**src/rtl/elevator_call_scheduler.sv**
```systemverilog
// elevator_call_scheduler: latches call buttons and paces the elevator FSM through travel and door dwell
module elevator_call_scheduler #(
  parameter int DOOR_CYCLES   = 8,
  parameter int TRAVEL_CYCLES = 16,
  parameter int SYNC_STAGES   = 2
) (
  input  logic       clk,
  input  logic       rst,
  input  logic [6:0] btn_raw,
  input  logic [2:0] floor_ind,
  input  logic       door_open,
  input  logic [6:0] clr_in,
  output logic [6:0] req_out,
  output logic [6:0] pend_lamp,
  output logic       moving,
  output logic [1:0] sched_state
);
  localparam int TW = $clog2(DOOR_CYCLES > TRAVEL_CYCLES ? DOOR_CYCLES : TRAVEL_CYCLES);
  typedef enum logic [1:0] {READY, TRAVEL, DWELL, CLOSE} state_t;
  state_t state, state_n;
  logic [TW-1:0] timer, timer_n;
  logic [SYNC_STAGES-1:0][6:0] sync_q;
  logic [6:0] sync_prev, btn_rise, pend, clr_cap, clr_cap_n, clr_mask;
  logic [2:0] floor_q;
  logic trav, pass, reopen;
  assign btn_rise    = sync_q[SYNC_STAGES-1] & ~sync_prev;
  assign trav        = floor_ind != floor_q;
  assign pass        = !trav && state != TRAVEL;
  assign reopen      = |(btn_rise & clr_cap);
  assign req_out     = pend & {7{pass}};
  assign pend_lamp   = pend;
  assign moving      = trav || state == TRAVEL;
  assign sched_state = state;
  // synchronise raw buttons, keep the last synced level for edge detect, track floor
  always_ff @(posedge clk or posedge rst)
    if (rst) begin
      sync_q    <= '0;
      sync_prev <= '0;
      floor_q   <= 3'b100;
    end else begin
      sync_q    <= {sync_q[SYNC_STAGES-2:0], btn_raw};
      sync_prev <= sync_q[SYNC_STAGES-1];
      floor_q   <= floor_ind;
    end
  // scheduler state, timer, captured clears and pending calls (commit-clear beats a new press)
  always_ff @(posedge clk or posedge rst)
    if (rst) begin
      state   <= READY;
      timer   <= '0;
      clr_cap <= '0;
      pend    <= '0;
    end else begin
      state   <= state_n;
      timer   <= timer_n;
      clr_cap <= clr_cap_n;
      pend    <= (pend | btn_rise) & ~clr_mask;
    end
  // next-state logic; a press on a captured call re-opens the door by reloading the dwell timer
  always_comb begin
    state_n   = state;
    timer_n   = timer;
    clr_cap_n = clr_cap;
    clr_mask  = '0;
    case (state)
      READY:
        if (trav) begin
          state_n = TRAVEL;
          timer_n = TW'(TRAVEL_CYCLES - 1);
        end else if (door_open) begin
          state_n   = DWELL;
          timer_n   = TW'(DOOR_CYCLES - 1);
          clr_cap_n = clr_in;
        end
      TRAVEL: begin
        state_n = timer == '0 ? READY : TRAVEL;
        timer_n = timer == '0 ? timer : timer - 1'b1;
      end
      DWELL: begin
        clr_cap_n = clr_cap | clr_in;
        if (reopen)
          timer_n = TW'(DOOR_CYCLES - 1);
        else if (timer == '0) begin
          state_n  = CLOSE;
          clr_mask = clr_cap | clr_in;
        end else
          timer_n = timer - 1'b1;
      end
      CLOSE:
        if (!door_open) begin
          state_n   = READY;
          clr_cap_n = '0;
        end else begin
          state_n   = DWELL;
          timer_n   = TW'(DOOR_CYCLES - 1);
          clr_cap_n = clr_in;
        end
      default: state_n = READY;
    endcase
  end
endmodule
```
**config.mk**
```make
export PLATFORM = asap7
export DESIGN_NAME = elevator_call_scheduler
export DESIGN_NICKNAME = d
export VERILOG_FILES = /design/src/rtl/elevator_call_scheduler.sv
export SDC_FILE = /design/constraint.sdc
export NUM_CORES = 1
export LEC_CHECK = 0
export ABC_AREA = 1
export BUFFER_PORTS_ARGS = -buffer_cell BUFx2_ASAP7_75t_R
export CORE_UTILIZATION = 40
export CORNER = WC
export CTS_CLUSTER_DIAMETER = 20
export DETAILED_ROUTE_END_ITERATION = 10
export PLACE_DENSITY = 0.71
export SLEW_MARGIN = 20
export SYNTH_ARGS = -nofsm -noshare
export SYNTH_HDL_FRONTEND = slang
export SYNTH_SLANG_ARGS = --single-unit
```
**constraint.sdc**
```tcl
# times in ps, capacitances in fF
create_clock -name clk -period 850 [get_ports clk]
set_clock_uncertainty 10 [all_clocks]
set_input_delay 170 -clock clk [delete_from_list [all_inputs] [get_ports clk]]
set_output_delay 170 -clock clk [all_outputs]
set_load 3 [all_outputs]
```
# Word-level counts from Yosys, hierarchy flattened
# Index checks and enable logic that the tools add are counted.
# word_totals
regBits	44
latchBits	0
ram_bits	0
mem_bits_ro	0
input_bits	20
output_inout_bits	17
elab_cells	55
memories	0
# classes
n_addsub	1
mul	0
n_div	0
n_lt_le_gt_ge	0
eq_ne	10
shifts	0
n_mux	19
n_bitwise	8
n_reduce_logical	9
# op_table
op	n
$mux W7	6
$and A7 B7 Y7	4
$pmux W7 S3	1
$mux W4	4
$pmux W4 S4	1
$not A7 Y7	2
$or A7 B7 Y7	2
$mux W2	5
$ne A2 B2 Y1 const B	4
$pmux W2 S4	1
$reduce_or A7 Y1	1
$reduce_and A3 Y1	2
$eq A2 B2 Y1 const B	2
$logic_not A4 Y1	1
$sub A4 B1 Y4 const B	1
$ne A3 B3 Y1	1
$ne A3 B3 Y1 const B	1
$reduce_bool A3 Y1	1
$eq A2 B1 Y1 const B	1
$logic_not A2 Y1	1
$ne A2 B1 Y1 const B	1
$logic_and A1 B1 Y1	1
$logic_not A1 Y1	1
$logic_or A1 B1 Y1	1
$mux W1	1

# Longest topological paths before layout
# Gate-level depths: netlist of the first run.
# logic_depth
depth_word	8
mapped_depth	9
ltp_nobuf	8

# Least setup slack after synthesis of the first run
# OpenSTA, ideal clock, no wires.
# synth_path
path_type	input -> output
from	input floor_ind[1]
to	output req_out[0]
t_arrival_ps	381.4
required_time_ps	670.0
slack_ps	288.6
cell_stages	5
path_buffers	1
cell_sequence	XNOR2x1 OR3x2 AO21x1 BUFx3 NOR2x1
# synth_via
elab_chain_cells	4
# synth_lines
element	line_no	text
from (decl)	10	input logic [2:0] floor_ind,
$ne A3 B3 Y1	27	assign trav = floor_ind != floor_q;
$logic_not A1 Y1	28	assign pass = !trav && state != TRAVEL;
$logic_and A1 B1 Y1	28	
$and A7 B7 Y7	30	assign req_out = pend & {7{pass}};
to (decl)	13	output logic [6:0] req_out,
# No other way between the ends.

# Worst setup path in the final report of the first run
# layout_path
from	register floor_q[1]
to	output req_out[0]
# layout_via
elab_chain_cells	4
# layout_lines
element	line_no	text
from (decl)	24	logic [2:0] floor_q;
from (signal assigned)	43	floor_q <= floor_ind;
$ne A3 B3 Y1	27	
$logic_not A1 Y1	28	
$logic_and A1 B1 Y1	28	
$and A7 B7 Y7	30	
# No other way between the ends.

==> impl_metrics.toml, run 1 <==
[run_status]
outcome = "finished, final reports clean"

[sta]
post-route-period-util = 0.7516
min_period_ps = 638.8
slew_headroom = 0.4258
maxSlewViolCount = 0
tightest_slew_ps = 183.7
fmax_mhz = 1565
rsz0062_at_grt = "false"
setup_viol = 0
finalSetupTns_ps = 0
holdWs_ps = 46.95
hold_violations = 0

[setup_path]
worstPathRequired_ps = 670
r2r_slack_ps = 400
path_cells = "XNOR2x1, OR3x2, AO21x1, NOR2x1, BUFx2"
crit_start = "floor_q[1]"
endpoint = "req_out[0]"
timing.rr.end = "clr_cap[5]"
r2r-start = "sched_state[1]"
crit_path_max_fanout = 8
cp_data_arrival_time_ps = 459
cp_slowest_cell = "DFFASRHQNx1"
critPathCaptureType = "output pin"
crit_path_start_kind = "flop"
ff2ff_path_depth = 6
path_class = "flop to output pin"
max_stage_delay_ps = 110

[floorplanning]
dieHeight_um = 10.95
die_area_um2 = 119.9
start_util = 0.4161
coreArea_um2 = 76.98
fp.dieW_um = 10.95
rows = 32
io_pins = 37

[power]
leakage_nw = 324.5
pwr-share-clk = 0.141
p_int_mw = 0.09963
p_comb_frac = 0.490
power_per_cell_area_nw_per_um2 = 4533
p_seq_frac = 0.368
irDropWorstVdd_uv = 1182
p_sw_mw = 0.07520
switching_share = 0.4293

[clock_tree]
clkTransAtPathRegs_ps = 65
root_buffer = "BUFx2"
postCtsSetupBuffers = 0
cts_resized = 0
htreeDepth = 2
ctsHoldBuffers = 0
cts_sinks = 44
clk_latency_ps = 84
cts_tree = "done"
clockBufferDepth = 2
cts_made_buffers = 5

[global_routing]
grt_start_max_net_pins = 29
first_global_vias = 1962
grt_first_pass_wirelength_um = 898
grt_usage = 0.05888
overflow = 0

[placed_design]
gp_congestion = 0.5443
io_buffers = 36
place_hpwl_um = 411.5

[detailed_routing]
via_count = 1975
drc_errors = 0
drt-total-wl_um = 530
wl_per_cell_um = 1.444
first_iter_violations = 9
drt-vias-per-instance = 5.381
first_pass_iters = 3
ant_nets = 0

[yosys]
synth.largest_area_cell = "DFFASRHQNx1"
ys_ff_latch = 44
yosys_warnings = 1
netlist_area_um2 = 32.03
syn_inst = 218
synth_area_leaders = "DFFASRHQNx1, INVx1, NOR2x1"
synth_top_area_frac = 0.5207
synth_area_per_cell_um2 = 0.1469
synth_seq_area_share = 0.5207
synth_cell_types = 27

[cells_and_area]
final_nets = 322
multi_input_area_um2 = 12.00
antennaDiodeCount = 0
nFillCells = 427
fin_util = 0.5019
ff_latch_area_um2 = 16.68
syn_to_final_growth_pct = 20.62
drive_gt1_frac = 0.2409

[min_path]
min_from = "sync_q[2]"
min_path_type = "flop to flop"

[run]
drv_cap = 0
## power by group through the flow
stage                     clock network [mW]  registers [mW]  logic [mW]
final                                 0.0248          0.0645      0.0859
after global routing                  0.0269          0.0653      0.0909
after CTS                             0.0255          0.0646      0.0862
after detailed placement                   0          0.0657      0.0861
after global placement                     0          0.0657      0.0846
after floorplan                            0          0.0634      0.0832
## critical path, delay by kind of cell (launching register included)
kind | cells | cell delay [ps]
buffers and inverters | 1 | 42
AOI/OAI and AO/OA | 1 | 82
and+or+nand+nor | 2 | 98
DFF | 1 | 110
xor gates and xnor gates | 1 | 38
## per-layer routing
layer	track usage	up-vias	wire, um
M2	0.1217	1075	186
M3	0.1221	95	280
M7	0	-	0
M4	0.02060	29	40
M1	-	776	-
M6	0	0	0
M5	0.02312	0	22
## synthesized netlist by cell type (all sizes together)
library cell	count
OAI22	1
NAND2	22
OR3	2
NOR2	21
AND2	7
TIEHI	1
AOI21	5
BUF	4
NAND3	2
XOR2	2
OAI21	8
AO21	13
INV	59
AOI211	2
DFFASRHQN	44
NOR3	4
AOI22	7
OA21	10
XNOR2	3
AOI221	1
## cell usage in the layout, fill, tap and decap left out, types with 3 or more instances in the layout
master,instances
BUFx2,43
AND2x2,6
NOR3x1,4
NAND2x2,3
INVx1,55
AOI21x1,5
XNOR2x1,3
TIEHIx1,44
OAI21x1,8
OA21x2,10
AO21x1,13
INVx2,3
AOI22x1,7
NAND2x1,19
NOR2x1,21
DFFASRHQNx1,44
## state kept, by name, indices dropped and copies added, names as in the netlist
| name | cells |
|---|---|
| sched_state | 2 |
| floor_q | 3 |
| sync_q | 14 |
| timer | 4 |
| sync_prev | 7 |
| clr_cap | 7 |
| pend_lamp | 7 |
## final cells by class
type | instances | area share
inverters | 59 | 0.06943
tie cells | 44 | 0.04981
repair buffers | 38 | 0.07170
well taps | 64 | 0.04830
clock inverters | 2 | 0.004528
clock buffers | 6 | 0.01396
multi-input cells | 110 | 0.3106
flip-flops and latches | 44 | 0.4317
## per-stage QoR
stage	instances	power, mW	setup WS, ps	cell area [um^2]
6_report	367	0.1751	211.2	38.64
5_1_grt	367	0.1831	188.5	38.64
4_1_cts	367	0.1762	205.7	38.64
3_5_place_dp	359	0.1518	209.2	37.92
3_3_place_gp	359	0.1502	215.5	37.92
2_1_floorplan	261	0.1466	288.6	33.91
## kinds of logic after synthesis
kind of cell | share of synthesized area
buffers and inverters | 0.1033
xor gates and xnor gates | 0.02640
other | 0.001365
and+or+nand+nor | 0.1798
AOI/OAI and AO/OA | 0.1684
DFF | 0.5207
## how the worst min path moves through the flow
stage | end | slack (ps) | cells past startpoint
detailed placement | sync_q[9] | 58 | 1
global route | sync_q[9] | 49 | 1
finish | sync_q[9] | 47 | 1
floorplan | sync_q[10] | 57 | 1
global placement | sync_q[11] | 57 | 1
CTS | sync_q[9] | 49 | 1
Power figures use the tool's default switching activity.
==> run 2, diff against run 1 <==
- PLACE_DENSITY: 0.71 -> 0.73
- clock period: 850 -> 585 ps (I/O delays scaled with it)
==> run 2 against run 1 <==
Largest cell class unchanged. Combinational power rose by 43%. Design area increased by 0.60%. Global-route usage decreased by 0.60 points. Via count fell by 0.71%. Utilization up 0.30 points. Non-clock buffer count increased by 4. Hold slack lost 37 ps. Worst setup slack got worse by 190 ps. Power rose by 43%.
==> impl_metrics.toml, run 2 (synthesized netlist as in run 1, its figures left out) <==
[power]
p_int_mw = 0.1415
p_sw_mw = 0.1093
pwr-share-clk = 0.135
leakage_nw = 327.1
p_total_mw = 0.2512
p_comb_frac = 0.492
power_per_cell_area_nw_per_um2 = 6462
p_seq_frac = 0.373
switching_share = 0.4353
irDropWorstVdd_uv = 1881

[clock_tree]
htreeDepth = 2
cts_tree = "done"
clkTransAtPathRegs_ps = 67
clk_latency_ps = 87
clockBufferDepth = 2
root_buffer = "BUFx2"
cts_made_buffers = 5
cts_sinks = 44

[sta]
slew_headroom = 0.4037
min_period_ps = 565.5
hold_violations = 0
fmax_mhz = 1768
setup_viol = 0
maxSlewViolCount = 0
post-route-period-util = 0.9667
tightest_slew_ps = 190.8
rsz0062_at_grt = "false"
finalSetupTns_ps = 0

[floorplanning]
dieHeight_um = 10.95
fp.dieW_um = 10.95
io_pins = 37
die_area_um2 = 119.9
coreArea_um2 = 76.98
rows = 32
start_util = 0.4161

[setup_path]
timing.rr.end = "clr_cap[5]"
critPathCaptureType = "output pin"
crit_path_max_fanout = 8
crit_path_start_kind = "flop"
cp_slowest_cell = "DFFASRHQNx1"
cp_data_arrival_time_ps = 439
max_stage_delay_ps = 111
path_cells = "XNOR2x1, OR3x2, AO21x2, NOR2x1, BUFx2"
r2r_slack_ps = 144
critPathTopFamily = "flip-flops"
r2r-start = "sched_state[1]"
ff2ff_path_depth = 6
critPathBufInv = 1
path_class = "flop to output pin"
worstPathRequired_ps = 458

[run]
drv_cap = 0

[detailed_routing]
ant_nets = 0
drt-total-wl_um = 481
wl_per_cell_um = 1.296
drc_errors = 0
drt-vias-per-instance = 5.286
first_pass_iters = 3
first_iter_violations = 23
via_count = 1961

[min_path]
min_from = "btn_raw[1]"
min_path_type = "primary input to flop"
hold_depth = 1
holdPathEnd = "sync_q[1]"

[cells_and_area]
largest_reg_flops = 14
final_nets = 326
stdcell_count = 371
layout_commonest_cell = "INVx1"
final_cell_mix = "INVx1, BUFx2, DFFASRHQNx1, TIEHIx1, NOR2x1"
top_register = "sync_q"
drive_gt1_frac = 0.2541
syn_to_final_growth_pct = 21.35
antennaDiodeCount = 0

[run_status]
outcome = "finished, final reports clean"

[global_routing]
overflow = 0
grt_first_pass_wirelength_um = 808
grt_usage = 0.05286
first_global_vias = 1870
grt_start_max_net_pins = 30

[placed_design]
place_hpwl_um = 381.1
dp_cells = 359
io_buffers = 36
gp_congestion = 0.5230
-- run 2: power groups by stage --
stage	Clock (mW)	Sequential [mW]	Combinational, mW
CTS	0.0347	0.0939	0.124
global route	0.0371	0.0947	0.131
finish	0.0339	0.0937	0.123
floorplan	0	0.0921	0.121
global placement	0	0.0953	0.123
detailed placement	0	0.0958	0.124
-- run 2: worst max path at each step --
stage / cells after the start / start / slack [ps] / end
after global routing: 5 / floor_q[1] / 0.6 / req_out[6]
after global placement: 6 / floor_ind[1] / 60 / req_out[0]
after floorplan: 5 / floor_ind[1] / 130 / req_out[0]
after detailed placement: 6 / floor_ind[1] / 57 / req_out[0]
after CTS: 5 / floor_q[0] / 14 / req_out[0]
final: 5 / floor_q[1] / 19 / req_out[0]
-- run 2: timing repair --
| item | in CTS | in global routing |
|---|---|---|
| endpoints found under the setup margin | 7 | 2 |
| pin swaps | 0 | 1 |
| gates resized for setup | 1 | 0 |
| setup buffers | 0 | 0 |
| hold endpoints to repair | 0 | 4 |
| cloned | 0 | 0 |
| hold buffers | 0 | 4 |
-- run 2: routing by layer --
layer	routed length (um)	track usage	vias up
M7	0	0	-
M2	177	0.1056	1074
M6	0	0	0
M1	-	-	785
M4	32	0.02027	23
M3	251	0.1098	79
M5	20	0.02243	0
-- run 2: through the flow --
step / setup WS [ps] / cell area, um^2 / util / hold slack [ps]
6_report: 19.49 / 38.87 / 0.5049 / 10.06
5_1_grt: 0.5510 / 38.87 / 0.5049 / 0.3389
4_1_cts: 13.79 / 38.58 / 0.5011 / 5.386
3_5_place_dp: 56.88 / 37.92 / 0.4926 / 58.28
3_3_place_gp: 59.70 / 37.92 / 0.4926 / 57.30
2_1_floorplan: 129.6 / 33.91 / - / 57.23
-- run 2: cell type report --
cell class                 count  area, um^2
clock buffer                   5      0.3645
clock inverter                 3      0.2770
fill                         438       38.11
inverter                      59       2.683
multi-input combinational    110       12.01
sequential                    44       16.68
tap                           64       1.866
tie                           44       1.925
timing repair buffer          42       3.062
==> run 3, diff against run 2 <==
--- a/config.mk
+++ b/config.mk
@@ -8,3 +8,2 @@
 export ABC_AREA = 1
-export BUFFER_PORTS_ARGS = -buffer_cell BUFx2_ASAP7_75t_R
 export CORE_UTILIZATION = 40
@@ -13,3 +12,4 @@
 export DETAILED_ROUTE_END_ITERATION = 10
-export PLACE_DENSITY = 0.73
+export DONT_BUFFER_PORTS = 1
+export PLACE_DENSITY = 0.69
 export SLEW_MARGIN = 20
==> constraint.sdc (replaced) <==
# times in ps, capacitances in fF
create_clock -name clk -period 585 [get_ports clk]
set_clock_uncertainty 10 [all_clocks]
set_input_delay 29.25 -clock clk [delete_from_list [all_inputs] [get_ports clk]]
set_output_delay 29.25 -clock clk [all_outputs]
set_load 3 [all_outputs]
==> run 3 against run 2 <==
Design area grew 6.2%. Final cell count is 8.9% higher. Non-clock buffer count grew 33. First-iteration DRC count up 78%. Flip-flop and latch count unchanged. Sequential share of layout area down 2.5 points. Power is 1.8% higher. Die area is the same. Clock-buffer cell count unchanged. Combinational power is 4% higher. Largest cell class unchanged.
==> impl_metrics.toml, run 3 (synthesized netlist as in run 1, its figures left out) <==
[clock_tree]
root_buffer = "BUFx2"
cts_made_buffers = 5
clk_latency_ps = 88
htreeDepth = 2
clkTransAtPathRegs_ps = 65
cts_resized = 0
cts_sinks = 44
clockBufferDepth = 2
cts_tree = "done"

[detailed_routing]
drt-vias-per-instance = 5.161
drt-m2-wl_um = 193
wl_m3_um = 252
drt-total-wl_um = 514
via_count = 2085
route.m4.wl_um = 42
wl_per_cell_um = 1.272
ant_nets = 0
first_iter_violations = 41
first_pass_iters = 4
drc_errors = 0

[global_routing]
grt_start_max_net_pins = 27
grt_usage = 0.05794
overflow = 0
first_global_vias = 2159
grt_first_pass_wirelength_um = 900

[floorplanning]
dieHeight_um = 10.95
io_pins = 37
fp.dieW_um = 10.95
start_util = 0.4161
die_area_um2 = 119.9
coreArea_um2 = 76.98
rows = 32

[power]
p_total_mw = 0.2556
leakage_nw = 347.3
irDropWorstVdd_uv = 1652
power_per_cell_area_nw_per_um2 = 6194

[cells_and_area]
top_register = "sync_q"
layout_commonest_cell = "BUFx2"
final_nets = 359
drive_gt1_frac = 0.3235
fin_area_um2 = 41.26
syn_to_final_growth_pct = 28.81
final_cell_mix = "BUFx2, INVx1, DFFASRHQNx1, TIEHIx1, NOR2x1"
antennaDiodeCount = 0
largest_reg_flops = 14

[placed_design]
gp_congestion = 0.4882
place_ws_ps = 113.8
io_buffers = 0
placed_area_um2 = 35.30
place_hpwl_um = 373.5

[sta]
layout_setup_ws_ps = 89.62
slew_headroom = 0.4533
hold_violations = 0
post-route-period-util = 0.8468
tightest_slew_ps = 174.9
fmax_mhz = 2019
finalSetupTns_ps = 0
maxSlewViolCount = 0
min_period_ps = 495.4
rsz0062_at_grt = "false"
setup_viol = 0

[setup_path]
r2r-start = "sched_state[1]"
crit_path_max_fanout = 8
r2r_slack_ps = 107
timing.rr.end = "clr_cap[5]"
path_class = "flop to output pin"
cp_data_arrival_time_ps = 456
critPathCaptureType = "output pin"
ff2ff_path_depth = 7
worstPathRequired_ps = 546
crit_path_start_kind = "flop"

[min_path]
min_path_type = "primary input to flop"
min_from = "clr_in[1]"
hold_depth = 5
holdPathEnd = "clr_cap[1]"

[run_status]
outcome = "finished, final reports clean"

[run]
drv_cap = 0
-- run 3: stage by stage --
stage | utilization | std cells | hold slack (ps)
after floorplan | - | 261 | 0.3933
after global placement | 0.4585 | 323 | 0.4398
after detailed placement | 0.4585 | 323 | 0.4417
after CTS | 0.5360 | 404 | 0.9210
after global routing | 0.5360 | 404 | 0.08947
final | 0.5360 | 404 | 4.822
-- run 3: area by class of cell --
class | instances | area, um^2
clock buffers | 5 | 0.3645
clock inverters | 3 | 0.2770
fillers | 429 | 35.72
inverters | 59 | 2.683
multi-input cells | 110 | 12.00
flip-flops and latches | 44 | 16.68
well taps | 64 | 1.866
tie cells | 44 | 1.925
repair buffers | 75 | 5.468
-- run 3: where the power goes --
group	total (mW)	internal, mW	switching [mW]
Combinational	0.128	0.0560	0.0720
Sequential	0.0936	0.0794	0.0141
Clock	0.0337	0.00938	0.0243
-- run 3: repair_timing --
item / in CTS / in global routing
setup buffers: 0 / 0
hold endpoints to repair: 55 / 0
hold buffers: 73 / 0
-- run 3: worst max-delay path, stage by stage, from the launching register on --
cell and delay [ps]:
DFFASRHQNx1 109, XNOR2x1 37, OR3x2 71, AO21x1 93, NOR2x1 58
-- run 3: worst max-delay path by stage --
stage                        start         end  slack (ps)  cells after the start
global placement    sched_state[1]  clr_cap[6]         123                      6
CTS                     floor_q[0]  req_out[6]          80                      4
floorplan               floor_q[1]  clr_cap[0]         221                      6
global route            floor_q[0]  req_out[2]          62                      4
detailed placement  sched_state[1]  clr_cap[5]         114                      7
finish                  floor_q[1]  req_out[2]          90                      4
-- run 3: routing by layer --
layer  GRT usage  share of wire  up-vias
M1             -              -      851
M2        0.1192           0.38     1125
M3        0.1188           0.49       83
M4       0.01861          0.082       26
M5       0.02692          0.049        0
M6             0              0        0
M7             0              0        -
